===== config.mk =====
export PLATFORM = ihp-sg13g2
export DESIGN_NAME = control_sequencer
export DESIGN_NICKNAME = d
export VERILOG_FILES = /design/src/rtl/control_sequencer.sv
export SDC_FILE = /design/constraint.sdc
export NUM_CORES = 1
export LEC_CHECK = 0
export BUFFER_PORTS_ARGS = -buffer_cell sg13g2_buf_4
export CORE_AREA = 25 25 88 91
export DETAILED_ROUTE_END_ITERATION = 10
export DIE_AREA = 0 0 113 116
export PLACE_DENSITY = 0.86
export SLEW_MARGIN = 20
export SYNTH_ARGS = -nofsm -noshare
export SYNTH_HDL_FRONTEND = slang
export SYNTH_SLANG_ARGS = --single-unit

===== constraint.sdc =====
create_clock -name Clock -period 1.65 [get_ports Clock]
set_input_delay 0.33 -clock Clock [delete_from_list [all_inputs] [get_ports Clock]]
set_output_delay 0.33 -clock Clock [all_outputs]
set_load 0.01 [all_outputs]

===== src/rtl/control_sequencer.sv =====
// Hardwired fetch/execute sequencer: steps one instruction through T0..T6 and
// drives datapath bus-source, load, ALU-select and status signals from the state.
`timescale 1ns/1ps
module control_sequencer #(
    parameter int  REG_SEL_W = 4,
    parameter int  CTL_W     = 5,
    localparam int REGS      = 2 ** REG_SEL_W
) (
    input  logic             Clock,
    input  logic             Reset_n,
    input  logic             Start,
    input  logic             MemRdy,
    input  logic [31:0]      IR,
    output logic             PC_Out,
    output logic             ZLO_Out,
    output logic             ZHI_Out,
    output logic             MDR_Out,
    output logic             C_Out,
    output logic             MAR_In,
    output logic             PC_In,
    output logic             MDR_In,
    output logic             IR_In,
    output logic             Y_In,
    output logic             Z_In,
    output logic             LO_In,
    output logic             HI_In,
    output logic             IncPC,
    output logic             Read,
    output logic [REGS-1:0]  Reg_Out,
    output logic [REGS-1:0]  Reg_In,
    output logic [CTL_W-1:0] CONTROL,
    output logic             Busy,
    output logic             Done,
    output logic             Illegal
);

    typedef enum logic [3:0] {
        IDLE, T0, T1, T2, T3, T4, T5, T6, DONE
    } state_t;

    state_t               state;
    state_t               state_next;
    logic                 t1_repeat;
    logic [4:0]           opcode;
    logic [REG_SEL_W-1:0] ra;
    logic [REG_SEL_W-1:0] rb;
    logic [REG_SEL_W-1:0] rc;
    logic                 is_imm_alu;
    logic                 is_muldiv;
    logic                 is_legal;
    logic                 unused_ir;

    assign opcode     = IR[31:27];
    assign ra         = IR[26 -: REG_SEL_W];
    assign rb         = IR[22 -: REG_SEL_W];
    assign rc         = IR[18 -: REG_SEL_W];
    assign is_imm_alu = (opcode >= 5'd12) && (opcode <= 5'd14);
    assign is_muldiv  = (opcode == 5'd15) || (opcode == 5'd16);
    assign is_legal   = (opcode <= 5'd16);
    assign unused_ir  = ^IR;

    // t1_repeat marks the memory-wait cycles of T1, so the PC update happens once.
    always_ff @(posedge Clock or negedge Reset_n) begin
        if (!Reset_n) begin
            state     <= IDLE;
            t1_repeat <= 1'b0;
        end else begin
            state     <= state_next;
            t1_repeat <= (state == T1);
        end
    end

    always_comb begin
        state_next = state;
        PC_Out     = 1'b0;
        ZLO_Out    = 1'b0;
        ZHI_Out    = 1'b0;
        MDR_Out    = 1'b0;
        C_Out      = 1'b0;
        MAR_In     = 1'b0;
        PC_In      = 1'b0;
        MDR_In     = 1'b0;
        IR_In      = 1'b0;
        Y_In       = 1'b0;
        Z_In       = 1'b0;
        LO_In      = 1'b0;
        HI_In      = 1'b0;
        IncPC      = 1'b0;
        Read       = 1'b0;
        Reg_Out    = '0;
        Reg_In     = '0;
        CONTROL    = '0;
        Done       = 1'b0;
        Illegal    = 1'b0;
        Busy       = (state != IDLE);

        case (state)
            IDLE: begin
                if (Start) state_next = T0;
            end
            T0: begin
                PC_Out     = 1'b1;
                MAR_In     = 1'b1;
                IncPC      = 1'b1;
                Z_In       = 1'b1;
                state_next = T1;
            end
            T1: begin
                ZLO_Out = !t1_repeat;
                PC_In   = !t1_repeat;
                Read    = 1'b1;
                MDR_In  = 1'b1;
                if (MemRdy) state_next = T2;
            end
            T2: begin
                MDR_Out    = 1'b1;
                IR_In      = 1'b1;
                state_next = T3;
            end
            T3: begin
                if (is_legal) begin
                    Reg_Out    = REGS'(1) << rb;
                    Y_In       = 1'b1;
                    state_next = T4;
                end else begin
                    Illegal    = 1'b1;
                    state_next = IDLE;
                end
            end
            T4: begin
                CONTROL = CTL_W'(opcode);
                Z_In    = 1'b1;
                if (is_imm_alu) C_Out = 1'b1;
                else            Reg_Out = REGS'(1) << rc;
                state_next = T5;
            end
            T5: begin
                ZLO_Out = 1'b1;
                if (is_muldiv) begin
                    LO_In      = 1'b1;
                    state_next = T6;
                end else begin
                    // R0 is hardwired; the write is suppressed but timing is kept.
                    if (ra != '0) Reg_In = REGS'(1) << ra;
                    state_next = DONE;
                end
            end
            T6: begin
                ZHI_Out    = 1'b1;
                HI_In      = 1'b1;
                state_next = DONE;
            end
            DONE: begin
                Done       = 1'b1;
                state_next = IDLE;
            end
            default: state_next = IDLE;
        endcase
    end

endmodule


## Yosys cells after proc, flatten, opt, wreduce, memory -nomap -nowiden

Cells that the tools add are included.

- Logic and storage cells: 56
- Input port bits: 36
- Flip-flop bits (word level): 5

- Equality and inequality tests: 12
- Muxes and demuxes: 28
- Shift operators: 3
- Order comparisons: 3
- Reduce and logical (&&, ||, !) cells: 8

Operators with widths:

| kind | count |
|---|---|
| 2-to-1 mux 16 bit | 5 |
| << shifter 1 x 4 -> 16 bit, first input constant | 3 |
| one-hot mux 16 bit (2 select lines) | 1 |
| one-hot mux 4 bit (8 select lines) | 1 |
| == test 4 x 3 -> 1 bit, second input constant | 4 |
| 2-to-1 mux 1 bit | 15 |
| 2-to-1 mux 4 bit | 3 |
| == test 4 x 2 -> 1 bit, second input constant | 2 |
| nonzero test 4 bit | 2 |
| == test 5 x 4 -> 1 bit, second input constant | 1 |
| == test 5 bit, second input constant | 1 |
| greater-or-equal comparator 5 x 4 -> 1 bit, second input constant | 1 |
| less-or-equal comparator 5 x 4 -> 1 bit, second input constant | 1 |
| less-or-equal comparator 5 bit, second input constant | 1 |
| 2-to-1 mux 5 bit | 1 |
| == test 4 x 1 -> 1 bit, second input constant | 1 |
| == test 4 bit, second input constant | 1 |
| logical NOT 4 bit | 1 |
| != test 2 bit, second input constant | 2 |
| 2-to-1 mux 3 bit | 1 |
| one-hot mux 1 bit (2 select lines) | 1 |
| AND reduction 2 bit | 1 |
| OR reduction 2 bit | 1 |
| logical AND 1 bit | 1 |
| other kinds (2) | 2 |

## Longest topological paths before layout

Gate-level depths: netlist of the first run.

- Word-level depth: 4
- Depth in mapped cells: 6

## Worst setup path after synthesis of the first run

OpenSTA, ideal clock, no wires.

- Path kind: input-to-output
- Start point: input port IR[30]
- End point: output port Reg_Out[10]
- Arrival time: 1019 ps
- Path slack: 301 ps
- Buffers on the path: 0
- Stages: 4
- Cell sequence: nor4_1 > nand2b_1 > nand4_1 > o21ai_1

- Word-level cells in the longest chain between the ends: 4
- Elaborated cells on any way between the ends: 7
- Those cells by class: 3 x order compare; 3 x mux; 1 x reduce/logical

Ends and longest elaborated chain:

| item | line | source |
|---|---|---|
| from (decl) | 13 | `input logic [31:0] IR,` |
| greater-or-equal comparator 5 x 4 -> 1 bit / less-or-equal comparator 5 x 4 -> 1 bit (equally long branches) | 57 | `assign is_imm_alu = (opcode >= 5'd12) && (opcode <= 5'd14);` |
| logical AND 1 bit | 57 |  |
| 2-to-1 mux 16 bit | 133 | `if (is_imm_alu) C_Out = 1'b1;` |
| one-hot mux 16 bit (2 select lines) * | 97 | `case (state)` |
| to (decl) | 29 | `output logic [REGS-1:0] Reg_Out,` |

Every way passes the cells marked *; elsewhere a longest branch is shown, timed or not.

## Worst setup path after layout of the first run

- Start point: input port IR[31]
- End point: output port Reg_In[2]

- Word-level cells in the longest chain between the ends: 4
- Elaborated cells on any way between the ends: 5
- Those cells by class: 2 x eq/ne; 2 x mux; 1 x reduce/logical

Ends and longest elaborated chain:

| item | line | source |
|---|---|---|
| == test 5 x 4 -> 1 bit / == test 5 bit (equally long branches) | 58 | `assign is_muldiv = (opcode == 5'd15) \|\| (opcode == 5'd16);` |
| logical OR 1 bit * | 58 |  |
| 2-to-1 mux 16 bit * | 139 | `if (is_muldiv) begin` |
| 2-to-1 mux 16 bit * | 97 |  |
| to (decl) | 30 | `output logic [REGS-1:0] Reg_In,` |

Marks and branches as above.

==> results.json, run 1 <==
{
  "max_freq_mhz": 634,
  "via_count": 1284,
  "use_metal4": 0,
  "die_w_um": 113,
  "cts_root_buf": "buf_2",
  "h-tree-depth": 1,
  "holdBufCountCts": 0,
  "postSynthCellCount": 135,
  "syn_area_sq_um": 1440,
  "worstSetupPathType": "in2out",
  "grt_pass1_wl_um": 8940,
  "row_count": 17,
  "first_iter_violations": 82,
  "avgRoutedWirePerCell_um": 27.8,
  "cts_num_sinks": 5,
  "cp-endpoint": "Reg_In[2]",
  "period_share": 0.956,
  "cts_buffers": 3,
  "gp_congestion": 0.571,
  "period_minus_slack_ns": 1.58,
  "tns_ns": 0,
  "wl_metal2_um": 3900,
  "skew_ns": 0.00247,
  "cp-start-kind": "input pin",
  "dpl_cell_area_sq_um": 2490,
  "setup_viol": 0,
  "layout_setup_ws_ns": 0.0728,
  "dieArea_sq_um": 13100,
  "worstSetupEndpointType": "output pin",
  "reg2reg_from": "state[1]",
  "crit_chain": "buf_4 -> nand3b_1 -> nor2_1 -> or4_1 -> buf_1 -> nor4_1 -> buf_4",
  "top_usage_layer": "Metal2",
  "leakagePower_nw": 109,
  "portBuffers": 74,
  "synth_seq_cells": 5,
  "maxSlewHeadroom": 0.910,
  "yosysTopAreaCell": "dfrbpq_1",
  "wl_metal3_um": 2030,
  "drv_fanout": 0,
  "cp_max_fo": 5,
  "drc": 0,
  "synth_cell_types": 22,
  "rsz0062_at_grt": "no",
  "antenna_found_initial": 0,
  "die_height_um": 116,
  "fin_area_sq_um": 2620,
  "insertion_delay_ns": 0.14,
  "grt_pass1_vias": 1189,
  "hold_class": "in2async",
  "synth_seq_area_share": 0.170,
  "use_metal2": 0.182,
  "pre_cts_ws_ns": 0.0195,
  "dpl.hpwl_um": 5270,
  "cts_tree": "done",
  "clkTransAtPathRegs_ns": 0.04,
  "syn-num-nets": 171,
  "status": "completed",
  "cp_data_required_time_ns": 1.32,
  "reg2reg_depth": 5,
  "wirelength_um": 6090,
  "syn_to_final_growth_pct": 81.4,
  "coreArea_sq_um": 4010,
  "tap_cells": 0,
  "report.final.hold_viol_count": 0,
  "critPathMaxStageDelay_ns": 0.25,
  "clockBufferDepth": 2,
  "io_pins": 91,
  "avgSynthCellArea_sq_um": 10.7,
  "cp-startpoint": "IR[31]",
  "drive_above_1_share": 0.402,
  "synth_most_common_cell": "nand4_1",
  "antenna_cells": 0,
  "cp.arrival_ns": 1.25,
  "irDropWorstVdd_uv": 1970,
  "use_metal3": 0.0747,
  "dr_wl_metal4_um": 165,
  "power_density_nw_per_um2": 343,
  "synth_area_leaders": "dfrbpq_1, nand4_1, o21ai_1, nor3_1, nand2b_1",
  "worstReg2RegEnd": "state[2]",
  "p_total_uw": 899,
  "netlist_top_cells_count": "nand4_1, o21ai_1, nor3_1",
  "nets": 256,
  "overflow": 0,
  "grt_usage": 0.0614,
  "vias_per_cell": 5.86,
  "finish.utilization": 0.652,
  "synth_top_area_frac": 0.170,
  "grt_start_max_net_pins": 9,
  "critPathSlowestCell": "or4_1",
  "cap_violations": 0,
  "drv_slew": 0,
  "drt_first_pass_iters": 6,
  "synth_top_flop_cell": "dfrbpq_1",
  "initial_core_util": 0.360,
  "yosys_warnings": 1,
  "cp_common_cell": "buf_4",
  "ant_nets": 0,
  "ff2ff_setup_slack_ns": 0.71,
  "worst_slew_pin_slew_ns": 0.224
}
[cell families after synthesis]
group,synth area share
AO/OA/AOI/OAI,0.113
flip-flops,0.170
other,0.00503
buffers and inverters,0.0893
AND/OR/NAND/NOR,0.610
multiplexers,0.0126
[what timing repair did]
action,in CTS,in global routing
endpoints found under the hold margin,0,0
setup buffers,0,8
setup endpoints to repair,0,27
gates resized for setup,0,7
[layer usage]
layer / part of all wire / vias up
Metal1: - / 656
Metal2: 0.64 / 587
Metal3: 0.33 / 41
Metal4: 0.027 / 0
Metal5: 0 / -
[layout make-up]
cell class | count | area (sq um)
multi-input cells | 111 | 1080
clock inverters | 1 | 5.44
fillers | 227 | 1390
flip-flops and latches | 5 | 250
inverters | 6 | 32.7
repair buffers | 92 | 1210
clock buffers | 3 | 27.2
tie cells | 1 | 7.26
[per-stage QoR]
step | hold slack (ns) | std cells
3_3_place_gp | 0.386 | 207
2_1_floorplan | 0.355 | 135
6_report | 0.387 | 219
5_1_grt | 0.377 | 219
4_1_cts | 0.386 | 211
3_5_place_dp | 0.421 | 207
[cells in the final DEF (no fill, tap or decap), drive strengths merged]
master and instances:
buf 95, nand4 20, o21ai 18, nor3 15, nand2b 12, nor2 9, nand2 8, and2 8
nor4 8, inv 7, nor2b 6, dfrbpq 5, nand3b 2, nand3 2, or4 1, or2 1
mux2 1, tielo 1
[worst min-delay path by stage]
| stage | slack [ns] | from | depth (start not counted) | endpoint |
|---|---|---|---|---|
| 2_1_floorplan | 0.35 | state[0] | 2 | state[3] |
| 5_1_grt | 0.38 | Reset_n | 1 | t1_repeat |
| 6_report | 0.39 | Reset_n | 1 | state[3] |
| 3_5_place_dp | 0.42 | state[0] | 2 | state[3] |
| 3_3_place_gp | 0.39 | state[0] | 2 | state[3] |
| 4_1_cts | 0.39 | Reset_n | 1 | t1_repeat |
[state kept, by name, summed over array words and instances (netlist names)]
name       count
state          4
t1_repeat      1
[worst max-delay path: cells and delay by family]
kind / cells / cell delay [ns]
and+or+nand+nor: 4 / 0.57
buffers and inverters: 3 / 0.37
[where the power goes]
group | total [mW] | internal, mW | switching, mW
Clock | 0.0647 | 0.0374 | 0.0273
Sequential | 0.292 | 0.244 | 0.0485
Combinational | 0.542 | 0.283 | 0.259
Total | 0.899 | 0.564 | 0.334
No activity file was read; power rests on OpenSTA's default activity.
==> run 2: changes to the inputs <==
CORE_AREA = 18 18 84 87   (was 25 25 88 91)
DIE_AREA = 0 0 102 105   (was 0 0 113 116)
GPL_TIMING_DRIVEN = 0   (was default)
PLACE_DENSITY = 0.83   (was 0.86)
clock period = 1.3 ns   (was 1.65 ns; I/O delays follow)
==> results.json, run 2 (synthesized netlist as in run 1, its figures left out) <==
{
  "drv_fanout": 0,
  "syn_to_final_growth_pct": 114,
  "wirelength_um": 5820,
  "critPathSlowestCell": "or4_1",
  "power_density_nw_per_um2": 429,
  "reg2reg_depth": 5,
  "clkTransAtPathRegs_ns": 0.04,
  "worst_slew_pin_slew_ns": 0.245,
  "leakagePower_nw": 121,
  "grt_usage": 0.0756,
  "final_cell_mix": "buf_4, buf_1, nand4_1",
  "holdBufCountCts": 0,
  "hold_class": "in2async",
  "top_usage_layer": "Metal2",
  "cts_root_buf": "buf_2",
  "rsz0062_at_grt": "yes",
  "cp_data_required_time_ns": 1.04,
  "critPathMaxStageDelay_ns": 0.23,
  "row_count": 18,
  "coreArea_sq_um": 4470,
  "nets": 278,
  "worstSetupPathType": "reg2out",
  "via_count": 1365,
  "first_iter_violations": 70,
  "drt_first_pass_iters": 4,
  "grt_pass1_vias": 1293,
  "violations": "setup timing",
  "p_clk_frac": 0.069,
  "grt_pass1_wl_um": 8800,
  "antenna_found_initial": 0,
  "clockBufferDepth": 2,
  "die_w_um": 102,
  "p_sw_uw": 478,
  "num-fill-cells": 219,
  "status": "finished, violations left",
  "drive_above_1_share": 0.498,
  "irDropWorstVdd_uv": 4750,
  "h-tree-depth": 1,
  "pre_cts_ws_ns": -0.234,
  "skew_ns": 0.00397,
  "cts_tree": "done",
  "drc": 0,
  "seqPwrFrac": 0.274,
  "crit_chain": "nand2b_1 -> or4_1 -> buf_8 -> buf_1 -> nor4_2 -> buf_4",
  "insertion_delay_ns": 0.15,
  "tap_cells": 0,
  "max_freq_mhz": 691,
  "intPower_uw": 847,
  "setup_viol": 31,
  "worstSetupEndpointType": "output pin",
  "cp-endpoint": "Reg_In[12]",
  "ff2ff_setup_slack_ns": 0.41,
  "use_metal4": 0,
  "cap_violations": 0,
  "dieArea_sq_um": 10700,
  "cp-startpoint": "state[0]",
  "report.final.hold_viol_count": 0,
  "worstReg2RegEnd": "state[3]",
  "maxSlewHeadroom": 0.902,
  "avgRoutedWirePerCell_um": 24.1,
  "period_share": 1.11,
  "dpl_cell_area_sq_um": 2550,
  "period_minus_slack_ns": 1.45,
  "layout_setup_ws_ns": -0.147,
  "largest-register": "state",
  "overflow": 0,
  "cp.arrival_ns": 1.19,
  "grt_start_max_net_pins": 9,
  "fin_area_sq_um": 3080,
  "cp-start-kind": "flip-flop",
  "ant_nets": 0,
  "largest_register_ffs": 4,
  "reg2reg_from": "state[0]",
  "antenna_cells": 0,
  "cts_buffers": 3,
  "p_sw_frac": 0.361,
  "comb_power_share": 0.657,
  "cts_num_sinks": 5,
  "drv_slew": 0,
  "layout_commonest_cell": "buf_4",
  "vias_per_cell": 5.66,
  "dpl.hpwl_um": 4390,
  "cp_max_fo": 6,
  "io_pins": 91,
  "portBuffers": 74,
  "gp_congestion": 0.544,
  "initial_core_util": 0.322,
  "use_metal3": 0.0992,
  "reg_top3": "state: 4 flops, t1_repeat: 1 flops",
  "use_metal2": 0.223,
  "die_height_um": 105
}
[run 2: cell count changes in the layout (fill, tap and decap cells not counted), sizes merged]
cell  change
buf      +22
[run 2: timing repair]
item | 4_1_cts | 5_1_grt
pin swaps | 27 | 9
setup buffers | 15 | 10
resized for setup | 32 | 11
endpoints found under the setup margin | 37 | 44
[run 2: critical path, delay by kind of cell (launching register included)]
| kind | cells | cell delay [ns] |
|---|---|---|
| DFF | 1 | 0.21 |
| and+or+nand+nor | 3 | 0.51 |
| buffers and inverters | 3 | 0.32 |
[run 2: worst min-delay path by stage]
stage                         from  slack (ns)        to
after floorplan           state[0]        0.35  state[3]
after global placement    state[0]        0.40  state[3]
after detailed placement  state[0]        0.39  state[3]
after CTS                  Reset_n        0.30  state[3]
after global routing       Reset_n        0.28  state[1]
final                      Reset_n        0.30  state[3]
[run 2: layout make-up]
cell class	count	area [sq um]	area share
plain buffers	11	138	0.0447
inverters	6	32.7	0.0106
clock inverters	1	5.44	0.00176
flip-flops and latches	5	252	0.0818
multi-input cells	111	1220	0.396
tie cells	1	7.26	0.00235
clock buffers	3	27.2	0.00882
repair buffers	103	1400	0.454
[run 2: power groups by stage]
stage                     Clock, mW  Sequential [mW]  Combinational, mW
final                        0.0908            0.363              0.870
after global routing          0.108            0.372              0.945
after CTS                    0.0915            0.365              0.799
after detailed placement          0            0.362              0.671
after global placement            0            0.360              0.655
after floorplan                   0            0.346              0.320
[run 2: layer usage]
metal | share of wire | routed length [um]
Metal5 | 0 | 0
Metal4 | 0.043 | 250
Metal3 | 0.39 | 2260
Metal2 | 0.57 | 3310
[run 2: stage by stage]
step | power, mW | util | hold WS (ns) | cells | setup TNS [ns]
2_1_floorplan | 0.666 | - | 0.355 | 135 | 0
3_3_place_gp | 1.02 | 0.562 | 0.396 | 209 | -3.89
3_5_place_dp | 1.03 | 0.569 | 0.395 | 213 | -5.33
4_1_cts | 1.26 | 0.661 | 0.303 | 231 | -2.96
5_1_grt | 1.43 | 0.689 | 0.280 | 241 | -7.15
6_report | 1.32 | 0.689 | 0.302 | 241 | -3.21
==> run 3: changes to the inputs <==
ABC_AREA = 1   (was default)
CORE_AREA = 20 20 87 90   (was 18 18 84 87)
CTS_CLUSTER_SIZE = 6   (was default)
DIE_AREA = 0 0 107 110   (was 0 0 102 105)
PLACE_DENSITY = 0.84   (was 0.83)
==> results.json, run 3 <==
{
  "status": "finished, violations left",
  "violations": "setup timing",
  "synth_seq_area_share": 0.155,
  "maxSlewHeadroom": 0.916,
  "worstSetupEndpointType": "output pin",
  "report.final.hold_viol_count": 0,
  "cp_max_fo": 8,
  "multi_input_area_sq_um": 1310,
  "tap_cells": 0,
  "gp_congestion": 0.548,
  "wirelength_um": 6480,
  "antenna_cells": 0,
  "antenna_found_initial": 0,
  "skew_ns": 0.00843,
  "overflow": 0,
  "yosysTopAreaCell": "nand2_1",
  "fin_area_sq_um": 3180,
  "syn_area_sq_um": 1580,
  "p_total_mw": 1.32,
  "ant_nets": 0,
  "cp-startpoint": "state[1]",
  "io_pins": 91,
  "row_count": 17,
  "layout_commonest_cell": "buf_4",
  "final_cell_mix": "buf_4, buf_1, nand2_1",
  "netlist_top_cells_count": "nand2_1, nor3_1, nand3_1",
  "cts_tree": "done",
  "syn_to_final_growth_pct": 101,
  "reg_top3": "state: 4 flops, t1_repeat: 1 flops",
  "seq_area_sq_um": 252,
  "worst_slew_pin_slew_ns": 0.210,
  "irDropWorstVdd_uv": 2400,
  "hold_class": "in2async",
  "grt_start_max_net_pins": 9,
  "grt_pass1_vias": 1350,
  "avgSynthCellArea_sq_um": 9.39,
  "nets": 313,
  "ff2ff_setup_slack_ns": 0.37,
  "clkTransAtPathRegs_ns": 0.05,
  "num-fill-cells": 216,
  "syn-num-nets": 204,
  "cp.arrival_ns": 1.08,
  "synth_top_flop_cell": "dfrbpq_1",
  "vias_per_cell": 5.37,
  "largest_register_ffs": 4,
  "portBuffers": 72,
  "power_density_nw_per_um2": 415,
  "avgRoutedWirePerCell_um": 23.5,
  "postSynthCellCount": 168,
  "cap_violations": 0,
  "rsz0062_at_grt": "yes",
  "dpl_cell_area_sq_um": 2640,
  "cts_buffers": 3,
  "yosys_warnings": 1,
  "h-tree-depth": 1,
  "drv_fanout": 0,
  "reg2reg_from": "state[3]",
  "period_minus_slack_ns": 1.34,
  "worst_hold_slack_ns": 0.296,
  "largest-register": "state",
  "cts_num_sinks": 5,
  "cp-start-kind": "flip-flop",
  "drc": 0,
  "grt_usage": 0.0686,
  "coreArea_sq_um": 4290,
  "synth_seq_cells": 5,
  "drv_slew": 0,
  "period_share": 1.03,
  "dieArea_sq_um": 11800,
  "grt_pass1_wl_um": 8960,
  "drive_above_1_share": 0.486,
  "via_count": 1483,
  "worstSetupPathType": "reg2out",
  "setup_viol": 27,
  "die_height_um": 110,
  "pre_cts_ws_ns": -0.0676,
  "clockBufferDepth": 2,
  "dpl.hpwl_um": 4720,
  "first_iter_violations": 128,
  "layout_setup_ws_ns": -0.0443,
  "drt_first_pass_iters": 4,
  "insertion_delay_ns": 0.15,
  "synth_area_leaders": "nand2_1, dfrbpq_1, nor3_1, nand3_1, nor2_1",
  "synth_most_common_cell": "nand2_1",
  "max_freq_mhz": 744,
  "leakagePower_nw": 101,
  "initial_core_util": 0.368,
  "cp_data_required_time_ns": 1.04,
  "cts_root_buf": "buf_2",
  "synth_cell_types": 22,
  "synth_top_area_frac": 0.221,
  "die_w_um": 107
}
## run 3: cell count changes in the layout (fill, tap and decap cells not counted), sizes merged, moves of 3 or more
cell    delta
o21ai     -17
nor4       -7
nand2b     -9
nand4     -18
nand3     +16
nor2      +10
nor3       +9
a21oi      +3
nand2     +45
and2       -8
inv       +13
## run 3: layer usage
| layer | vias to the layer above | part of all wire | GRT usage | routed length (um) |
|---|---|---|---|---|
| Metal1 | 750 | - | - | - |
| Metal2 | 660 | 0.51 | 0.180 | 3330 |
| Metal3 | 73 | 0.42 | 0.102 | 2720 |
| Metal4 | 0 | 0.066 | 0 | 428 |
| Metal5 | - | 0 | 0 | 0 |
## run 3: layout make-up
| cell class | instances | share of cell area |
|---|---|---|
| Buffer | 9 | 0.0228 |
| Clock buffer | 3 | 0.00857 |
| Clock inverter | 1 | 0.00171 |
| Inverter | 19 | 0.0366 |
| Multi-Input combinational cell | 134 | 0.412 |
| Sequential cell | 5 | 0.0794 |
| Tie cell | 1 | 0.00228 |
| Timing Repair Buffer | 104 | 0.436 |
## run 3: logic make-up after synthesis
| family | synth area share |
|---|---|
| AOI/OAI and AO/OA | 0.0230 |
| buffers and inverters | 0.113 |
| DFF | 0.155 |
| other | 0.00460 |
| and+or+nand+nor | 0.704 |
## run 3: critical path, cell delays in order (launching register included)
cell and delay, ns:
dfrbpq_2 0.22, buf_1 0.09, nor2_2 0.07, nand2_2 0.09
nor3_2 0.13, buf_8 0.11, nand3_1 0.08, nand2_1 0.06
buf_4 0.09
## run 3: report_power, final
group	internal (mW)	switching, mW	total [mW]
combinational	0.444	0.433	0.877
clock	0.0477	0.0460	0.0937
sequential	0.303	0.0435	0.346
## run 3: worst paths after layout
kind,endpoint,depth (start not counted)
setup / recovery,Reg_Out[8],8
hold / removal,state[2],1
setup reg to reg,state[0],7
hold reg to reg,state[3],2
max in group asynchronous,state[1],1
min in group Clock,state[0],3
## run 3: per-stage QoR
step | utilization | TNS [ns] | cells
2_1_floorplan | - | 0 | 168
3_3_place_gp | 0.612 | -0.668 | 240
3_5_place_dp | 0.615 | -0.864 | 242
4_1_cts | 0.689 | -0.351 | 270
5_1_grt | 0.741 | -3.84 | 276
6_report | 0.741 | -0.599 | 276
## run 3: timing repair
| item | in CTS | in global routing |
|---|---|---|
| hold buffers | 0 | 0 |
| pin swaps | 11 | 13 |
| gates resized for setup | 16 | 28 |
| setup buffers | 24 | 12 |
| setup endpoints to repair | 34 | 45 |
